### config.mk
export PLATFORM = asap7
export DESIGN_NAME = multi_clock_divider
export DESIGN_NICKNAME = d
export VERILOG_FILES = /design/src/rtl/multi_clock_divider_pkg.sv /design/src/rtl/multi_clock_divider_channel.sv /design/src/rtl/multi_clock_divider.sv
export SDC_FILE = /design/constraint.sdc
export NUM_CORES = 1
export LEC_CHECK = 0
export BUFFER_PORTS_ARGS = -buffer_cell BUFx3_ASAP7_75t_R
export CORE_MARGIN = 2.5
export CORE_UTILIZATION = 37
export CORNER = WC
export DETAILED_ROUTE_END_ITERATION = 8
export PLACE_DENSITY = 0.56
export REMOVE_ABC_BUFFERS = 1
export SLEW_MARGIN = 40
export SYNTH_ARGS = -nofsm -noshare
export SYNTH_HDL_FRONTEND = slang
export SYNTH_SLANG_ARGS = --single-unit
### constraint.sdc
# times in ps, capacitances in fF
create_clock -name clock -period 1390 [get_ports clock]
set_input_delay 139 -clock clock [delete_from_list [all_inputs] [get_ports clock]]
set_output_delay 139 -clock clock [all_outputs]
set_load 10 [all_outputs]
### src/rtl/multi_clock_divider_pkg.sv
// Shared constants for the multi-channel clock divider.
// Channel state encoding and the board and simulation defaults.
package multi_clock_divider_pkg;

  localparam int DIV_MIN = 2;

  localparam int BOARD_DIV  = 10000000;
  localparam int BOARD_HIGH = 5000000;
  localparam int SIM_DIV    = 10;
  localparam int SIM_HIGH   = 5;

  typedef enum logic {
    IDLE = 1'b0,
    RUN  = 1'b1
  } ch_state_t;

endpackage

### src/rtl/multi_clock_divider_channel.sv
// One divider channel: period counter, active/shadow settings,
// and the IDLE/RUN state machine.
module multi_clock_divider_channel
  import multi_clock_divider_pkg::*;
#(
  parameter int CNT_W        = 24,
  parameter int DEFAULT_DIV  = BOARD_DIV,
  parameter int DEFAULT_HIGH = BOARD_HIGH
) (
  input  logic             clock,
  input  logic             reset_n,
  input  logic             enable,
  input  logic             wr,
  input  logic [CNT_W-1:0] wr_div,
  input  logic [CNT_W-1:0] wr_high,
  output logic             out_clock,
  output logic             tick,
  output logic             pending
);

  localparam logic [CNT_W-1:0] RST_D = CNT_W'(DEFAULT_DIV);
  localparam logic [CNT_W-1:0] RST_H = CNT_W'(DEFAULT_HIGH);
  localparam logic [CNT_W-1:0] D_MIN = CNT_W'(DIV_MIN);
  localparam logic [CNT_W-1:0] ONE   = CNT_W'(1);

  ch_state_t        state, state_nx;
  logic [CNT_W-1:0] count, count_nx;
  logic [CNT_W-1:0] act_d, act_h;
  logic [CNT_W-1:0] sh_d, sh_h;
  logic [CNT_W-1:0] eff_d, eff_h;
  logic [CNT_W-1:0] count_inc;
  logic             out_nx, tick_nx, pending_nx;
  logic             last, apply, eff_ok;

  assign count_inc = count + ONE;
  assign last      = (state == RUN) && (count == act_d - ONE);
  assign apply     = pending && ((state == IDLE) || last);
  // The boundary edge already computes count 0 from the new settings.
  assign eff_d     = apply ? sh_d : act_d;
  assign eff_h     = apply ? sh_h : act_h;
  assign eff_ok    = (eff_d >= D_MIN);

  always_ff @(posedge clock or negedge reset_n) begin
    if (!reset_n) begin
      state <= IDLE;
    end else begin
      state <= state_nx;
    end
  end

  always_comb begin
    state_nx   = state;
    count_nx   = count;
    out_nx     = 1'b0;
    tick_nx    = 1'b0;
    pending_nx = pending;
    if (apply) pending_nx = 1'b0;
    if (wr)    pending_nx = 1'b1;
    unique case (state)
      IDLE: begin
        count_nx = '0;
        if (enable && eff_ok) begin
          state_nx = RUN;
          out_nx   = (eff_h != '0);
          tick_nx  = 1'b1;
        end
      end
      RUN: begin
        unique case (1'b1)
          !enable: begin
            state_nx = IDLE;
            count_nx = '0;
          end
          enable && last && !eff_ok: begin
            state_nx = IDLE;
            count_nx = '0;
          end
          enable && last && eff_ok: begin
            count_nx = '0;
            out_nx   = (eff_h != '0);
            tick_nx  = 1'b1;
          end
          enable && !last: begin
            count_nx = count_inc;
            out_nx   = (count_inc < eff_h);
          end
          default: ;
        endcase
      end
      default: state_nx = IDLE;
    endcase
  end

  always_ff @(posedge clock or negedge reset_n) begin
    if (!reset_n) begin
      count     <= '0;
      out_clock <= 1'b0;
      tick      <= 1'b0;
      pending   <= 1'b0;
      act_d     <= RST_D;
      act_h     <= RST_H;
      sh_d      <= RST_D;
      sh_h      <= RST_H;
    end else begin
      count     <= count_nx;
      out_clock <= out_nx;
      tick      <= tick_nx;
      pending   <= pending_nx;
      if (apply) begin
        act_d <= sh_d;
        act_h <= sh_h;
      end
      if (wr) begin
        sh_d <= wr_div;
        sh_h <= wr_high;
      end
    end
  end

endmodule

### src/rtl/multi_clock_divider.sv
// NUM_CH independent glitch-free clock dividers with a shared
// write port for period and high-time settings.
module multi_clock_divider
  import multi_clock_divider_pkg::*;
#(
  parameter int NUM_CH       = 4,
  parameter int CNT_W        = 24,
  parameter int CH_W         = 2,
  parameter int DEFAULT_DIV  = BOARD_DIV,
  parameter int DEFAULT_HIGH = BOARD_HIGH
) (
  input  logic              clock,
  input  logic              reset_n,
  input  logic [NUM_CH-1:0] enable,
  input  logic              wr_en,
  input  logic [CH_W-1:0]   wr_ch,
  input  logic [CNT_W-1:0]  wr_div,
  input  logic [CNT_W-1:0]  wr_high,
  output logic [NUM_CH-1:0] out_clock,
  output logic [NUM_CH-1:0] tick,
  output logic [NUM_CH-1:0] pending
);

  logic [NUM_CH-1:0] wr_hit;

  for (genvar i = 0; i < NUM_CH; i++) begin : g_ch
    // Unused codes of wr_ch match no channel and are dropped.
    assign wr_hit[i] = wr_en && (wr_ch == CH_W'(i));

    multi_clock_divider_channel #(
      .CNT_W       (CNT_W),
      .DEFAULT_DIV (DEFAULT_DIV),
      .DEFAULT_HIGH(DEFAULT_HIGH)
    ) u_ch (
      .clock    (clock),
      .reset_n  (reset_n),
      .enable   (enable[i]),
      .wr       (wr_hit[i]),
      .wr_div   (wr_div),
      .wr_high  (wr_high),
      .out_clock(out_clock[i]),
      .tick     (tick[i]),
      .pending  (pending[i])
    );
  end

endmodule

==> summary.txt, run 1 <==
Timing
  • Shortest period the worst path allows: 1096 ps
  • Max-slew violation count: 0
  • Achievable Freq: 912 MHz
  • Clock Skew: 20.1 ps
  • Relative slew slack: 0.424
  • Setup TNS: 0 ps
  • Final setup fails: 0
  • Period utilization: 0.789
  • Final Hold Fails: 0
  • RSZ-0062 raised after global routing: false
  • Post-route setup slack: 294 ps
  • Least-Margin Pin Slew: 184 ps

Place
  • Dpl hpwl: 8060 µm
  • Place WS: 299 ps
  • Placed cells: 3630
  • Port Buffer Count: 68
  • Final GP Congestion: 0.583

CTS
  • CTS root buf: BUFx8
  • Reg clk slew, reported paths: 24 ps
  • CTS tree: done
  • Num CTS Buffers: 31
  • Skew-Pair Late Insertion Delay: 160 ps
  • CTS Hold Bufs: 1
  • CTS max path bufs: 3
  • Post-CTS Setup Inserts: 0
  • Total clock sinks: 496
  • Number of H-tree levels: 1
  • Resize count post-CTS: 0

Synth
  • Top cell type's share of synthesized area: 0.444
  • Library cells used by synthesis: 48
  • Avg Cell Area, Syn: 0.149 µm²
  • Simple-gate share of the synthesized area: 0.262
  • Yosys reg bits: 496
  • Adder-cell share of the synthesized area: 0.00558
  • Synth top area cells: DFFASRHQNx1 44%, AND2x2 6.7%, AO21x1 5.6%
  • Mapped cell area: 423 µm²
  • Syn Inst Count: 2846
  • Top_reg_cell synth: DFFASRHQNx1
  • Warnings, synthesis: 1
  • Main combinational cell family by area after synthesis: simple AND/OR/NAND/NOR gates
  • Cell taking the most area after synthesis: DFFASRHQNx1
  • Sequential area share after synthesis: 0.444
  • Asr flop ratio synth: 1.00
  • Post-synthesis compound-gate area fraction: 0.160
  • Post-synthesis xor/xnor area fraction: 0.0869

GRT
  • Grt total ovfl: 0
  • GR Util M4: 0.0141
  • Global Route M3 Usage: 0.165
  • Busiest grt layer: M2
  • Largest net degree at the start of global routing: 64
  • GRT Util Overall: 0.0817
  • First-pass GRT wire length: 15500 µm
  • Vias in the first global route: 24600
  • M2 global-route usage: 0.207

Drt
  • Antenna-violating nets left: 0
  • WL final: 10600 µm
  • Drt first pass iters: 4
  • DR iter-0 viols: 846
  • Via count: 29000
  • Vias per cell: 7.82
  • Avg WL per Cell: 2.87 µm
  • DR DRC count: 0

Setup path
  • CP endpoint kind: flip-flop
  • R2r setup slk: 294 ps
  • Worst Path Class, Setup: reg -> reg
  • Largest stage delay, worst path: 134 ps
  • Critical path, cell by cell: AND4x1 > AND3x1 > XNOR2x2 > OR5x1 > OR5x1 > OA21x2 > BUFx2 > AND5x1 > OAI22x1 > OR4x1 > OAI21x1 > NOR2x1 > OA21x2 > AO31x2
  • Worst Path Arrival: 1219 ps
  • CP max FO: 26
  • Crit-path leading delay family: simple AND/OR/NAND/NOR gates
  • CP Launch Type: flip-flop
  • Required time of the worst setup path: 1513 ps
  • CP Buf/Inv Count: 1
  • CP max-delay cell: AND4x1

Final layout
  • Filler cells: 5617
  • Final net count: 3422
  • Share of cells above drive strength 1: 0.273
  • Final core occ: 0.420
  • Final cell count without fillers: 3701
  • Antenna cell count: 0
  • Synth-to-Final Area Change: 12.0%

Floorplanning
  • I/O pin total: 69
  • Cell Rows: 124
  • Die Ht: 38.8 µm
  • Full die area: 1510 µm²
  • Width of the die: 38.8 µm
  • Core Box Area: 1130 µm²
  • Initial cell density of the core: 0.375

Run
  • Maxcap violations: 0

Power and ir drop
  • Leak pwr: 4620 nW
  • Power per cell area: 2150 nW/µm²
  • Peak supply drop: 1.17 mV

Status
  • Status: finished, final reports clean

Worst hold path
  • Hold Path Class: in -> reg
placed cells by master (no fill, tap or decap), types with 10 or more instances in the layout:
cell | netlist | routed
AND3x1 | 131 | 131
AND4x1 | 72 | 72
BUFx6f | 1 | 12
NAND3x1 | 24 | 24
AO22x1 | 13 | 13
OAI22x1 | 27 | 27
OR2x2 | 40 | 40
NAND2x1 | 118 | 118
BUFx16f | 0 | 45
AO21x1 | 272 | 272
AO221x1 | 11 | 11
OA21x2 | 52 | 52
AND2x2 | 323 | 323
MAJx2 | 18 | 18
NOR2x1 | 260 | 260
OA211x2 | 35 | 35
AND5x1 | 37 | 37
TIEHIx1 | 1 | 496
AOI21x1 | 98 | 98
OAI21x1 | 49 | 49
AOI22x1 | 10 | 10
XNOR2x2 | 135 | 135
XOR2x2 | 90 | 90
OR4x1 | 39 | 39
OR3x1 | 79 | 79
INVx1 | 149 | 149
BUFx3 | 9 | 84
OR5x1 | 49 | 49
BUFx2 | 138 | 11
DFFASRHQNx1 | 496 | 496
cells in the mapped netlist, types with 4 or more instances:
cell         instances
OR4x1               39
AOI221x1             4
INVx1              149
XNOR2x2            135
AND4x1              72
AND2x2             323
AO32x1              11
MAJx2               18
XOR2x2              90
OAI22x1             27
OA31x2               5
AND5x1              37
DFFASRHQNx1        496
AO21x1             272
AOI22x1             10
OR3x1               79
AOI211x1             9
OAI21x1             49
AO222x2              4
OA21x2              52
OA211x2             35
XNOR2x1              4
OR2x2               40
AOI21x1             98
NOR2x1             260
NAND2x1            118
NOR3x1               7
AO22x1              13
AO221x1             11
AND3x1             131
OR5x1               49
BUFx3                9
BUFx2              138
AO211x2              8
NAND3x1             24
cell families after synthesis:
family / count (synthesis)
AND/OR/NAND/NOR: 1188
AO/OA/AOI/OAI: 616
flip-flops: 496
buffers and inverters: 298
XOR/XNOR: 229
adder cells (fa/ha/maj): 18
other: 1
routing by layer:
metal | wire [µm] | vias up | share of wire
M7 | 0 | - | 0
M4 | 798 | 106 | 0.075
M1 | - | 10400 | -
M3 | 5180 | 1366 | 0.49
M5 | 181 | 0 | 0.017
M2 | 4470 | 17100 | 0.42
M6 | 0 | 0 | 0
registers in the layout, indices dropped and copies added (netlist names):
register,count
g_ch.u_ch.tick,4
g_ch.u_ch.act_d,96
g_ch.u_ch.out_clock,4
g_ch.u_ch.act_h,96
g_ch.u_ch.sh_d,96
g_ch.u_ch.sh_h,96
g_ch.u_ch.pending,4
g_ch.u_ch.count,96
g_ch.u_ch.state,4
through the flow:
step / cell area, µm² / power, mW / hold slack, ps
after detailed placement: 458 / 0.756 / 86.5
after global placement: 452 / 0.752 / 85.5
after floorplan: 434 / 0.693 / 79.7
after CTS: 471 / 1.02 / 2.43
after global routing: 474 / 1.06 / 2.04
final: 474 / 1.02 / 13.5
final cells by class:
| class | count | area, µm² | share of cell area |
|---|---|---|---|
| Sequential cell | 496 | 188 | 0.396 |
| Timing Repair Buffer | 139 | 17.9 | 0.0378 |
| Inverter | 150 | 6.58 | 0.0139 |
| Tap cell | 311 | 9.07 | 0.0191 |
| Tie cell | 496 | 21.7 | 0.0457 |
| Multi-Input combinational cell | 2051 | 218 | 0.459 |
| Clock inverter | 17 | 2.16 | 0.00455 |
| Clock buffer | 41 | 11.1 | 0.0234 |
final timing paths:
check | start | to | cells past startpoint
max | g_ch[1].u_ch.act_d[1] | g_ch[1].u_ch.out_clock | 14
min | enable[2] | g_ch[2].u_ch.tick | 2
max reg2reg | g_ch[1].u_ch.act_d[1] | g_ch[1].u_ch.out_clock | 14
min reg2reg | g_ch[2].u_ch.sh_d[0] | g_ch[2].u_ch.act_d[0] | 1
max in group asynchronous | reset_n | g_ch[1].u_ch.act_d[12] | 8
min in group asynchronous | reset_n | g_ch[2].u_ch.sh_d[13] | 2
where the power goes:
| group | internal [mW] | switching (mW) | leakage [nW] |
|---|---|---|---|
| Combinational | 0.162 | 0.152 | 3180 |
| Sequential | 0.364 | 0.0730 | 1170 |
| Clock | 0.139 | 0.128 | 269 |
| Total | 0.664 | 0.353 | 4620 |
Note: power is estimated with default switching activity, not from simulation.
==> run 2, diff against run 1 <==
==> constraint.sdc (replaced) <==
# times in ps, capacitances in fF
create_clock -name clock -period 1090 [get_ports clock]
set_input_delay 109 -clock clock [delete_from_list [all_inputs] [get_ports clock]]
set_output_delay 109 -clock clock [all_outputs]
set_load 10 [all_outputs]
==> summary.txt, run 2 (synthesis results as in run 1) <==
Power and ir drop
  • Seq pwr share: 0.420
  • Switching Share: 0.345
  • Peak supply drop: 1.39 mV
  • Clock power frac: 0.257
  • Pint: 851 µW
  • Combinational share of power: 0.323
  • Power per cell area: 2730 nW/µm²
  • Switching power: 450 µW
  • Leak pwr: 4640 nW

Setup path
  • CP max FO: 33
  • Worst Path Arrival: 1156 ps
  • CP max-delay cell: AND4x1
  • CP endpoint kind: flip-flop
  • Crit-path most repeated cell: OR5x1
  • Largest stage delay, worst path: 112 ps
  • Required time of the worst setup path: 1226 ps
  • CP Buf/Inv Count: 2
  • Stages on worst setup path: 15
  • Critical path, cell by cell: AND4x1 > BUFx2 > AND3x1 > AO211x2 > OR5x1 > OR5x1 > OA31x2 > BUFx6f > NAND2x1 > AO22x1 > OR5x1 > OR5x1 > AND4x1 > OR3x1 > OA211x2
  • Worst Path Class, Setup: reg -> reg
  • Crit-path leading delay family: simple AND/OR/NAND/NOR gates
  • Worst R2R Path Depth: 15
  • CP Launch Type: flip-flop

Timing
  • Shortest period the worst path allows: 1021 ps
  • RSZ-0062 raised after global routing: false
  • Relative slew slack: 0.430
  • Clock Skew: 17.6 ps
  • Hold WS: 13.5 ps
  • Period utilization: 0.936
  • Achievable Freq: 980 MHz
  • Post-route setup slack: 69.3 ps
  • Final Hold Fails: 0
  • Least-Margin Pin Slew: 182 ps
  • Final setup fails: 0
  • Max-slew violation count: 0

Drt
  • Drt first pass iters: 4
  • Top Layer Used: M5
  • DR iter-0 viols: 649
  • M2 wire length: 4610 µm
  • Antenna-violating nets left: 0
  • Via count: 29500
  • WL final: 10800 µm
  • Avg WL per Cell: 2.86 µm
  • DR DRC count: 0
  • WL M4: 790 µm
  • Routed wl M3: 5230 µm
  • Vias per cell: 7.81

Place
  • Port Buffer Count: 68
  • Dpl hpwl: 8100 µm
  • Final GP Congestion: 0.586
  • Place WS: 86.3 ps

Final layout
  • Final net count: 3498
  • Synth-to-Final Area Change: 12.9%
  • Antenna cell count: 0
  • Highest-count cells in the layout ignoring fill and taps: 496 x DFFASRHQNx1, 496 x TIEHIx1, 323 x AND2x2
  • Share of cells above drive strength 1: 0.289

CTS
  • Num CTS Buffers: 31
  • CTS Hold Bufs: 49
  • CTS tree: done
  • Number of H-tree levels: 1
  • Post-CTS Setup Inserts: 0
  • Total clock sinks: 496
  • Reg clk slew, reported paths: 24 ps
  • Skew-Pair Late Insertion Delay: 155 ps
  • CTS max path bufs: 3
  • CTS root buf: BUFx8

Worst hold path
  • Hold Path Class: in -> async

Floorplanning
  • Width of the die: 38.8 µm
  • Full die area: 1510 µm²
  • Cell Rows: 124
  • Core Box Area: 1130 µm²
  • Die Ht: 38.8 µm
  • I/O pin total: 69
  • Initial cell density of the core: 0.375

GRT
  • First-pass GRT wire length: 15600 µm
  • Grt total ovfl: 0
  • GRT Util Overall: 0.0825
  • Largest net degree at the start of global routing: 63
  • Vias in the first global route: 24800

Run
  • Maxcap violations: 0

Status
  • Status: finished, final reports clean
run 2: final timing paths:
kind	endpoint	slack (ps)	from
max reg2reg	g_ch[2].u_ch.out_clock	69	g_ch[2].u_ch.act_d[2]
min reg2reg	g_ch[1].u_ch.act_d[3]	81	g_ch[1].u_ch.sh_d[3]
min	g_ch[2].u_ch.sh_h[8]	14	reset_n
min in group clock	g_ch[0].u_ch.count[22]	16	enable[0]
max in group asynchronous	g_ch[0].u_ch.sh_h[19]	808	reset_n
max	g_ch[2].u_ch.out_clock	69	g_ch[2].u_ch.act_d[2]
run 2: layout make-up:
| cell class | instances | area [µm²] |
|---|---|---|
| tie cells | 496 | 21.7 |
| inverters | 150 | 6.58 |
| multi-input cells | 2051 | 218 |
| well taps | 311 | 9.07 |
| flip-flops and latches | 496 | 188 |
| repair buffers | 215 | 22.0 |
| fillers | 5518 | 652 |
| clock buffers | 42 | 11.1 |
| clock inverters | 14 | 1.82 |
run 2: worst register-to-register path, stage delays in order (launching register included):
cell         delay, ps
DFFASRHQNx1        104
AND4x1             113
BUFx2               69
AND3x1              51
AO211x2             38
OR5x1               33
OR5x1               35
OA31x2              82
BUFx6f              66
NAND2x1             64
AO22x1              56
OR5x1               75
OR5x1               80
AND4x1              41
OR3x1               44
OA211x2             56
run 2: through the flow:
step / setup TNS [ps] / utilization / power [mW] / cell area, µm² / instances
floorplan: -444 / - / 0.882 / 434 / 3193
global placement: 0 / 0.403 / 0.966 / 456 / 3645
detailed placement: 0 / 0.406 / 0.969 / 459 / 3657
CTS: 0 / 0.421 / 1.31 / 475 / 3762
global route: 0 / 0.423 / 1.35 / 478 / 3775
finish: 0 / 0.423 / 1.31 / 478 / 3775
run 2: power by group through the flow:
stage / logic, mW / clock network (mW) / registers (mW)
after floorplan: 0.342 / 0 / 0.540
after global placement: 0.412 / 0 / 0.555
after detailed placement: 0.415 / 0 / 0.554
after CTS: 0.419 / 0.341 / 0.547
after global routing: 0.443 / 0.354 / 0.553
final: 0.422 / 0.336 / 0.548
run 2: layer usage:
layer  GRT usage  vias up
M1             -    10500
M2         0.210    17500
M3         0.165     1436
M4        0.0140       94
M5        0.0111        0
M6             0        0
M7             0        -
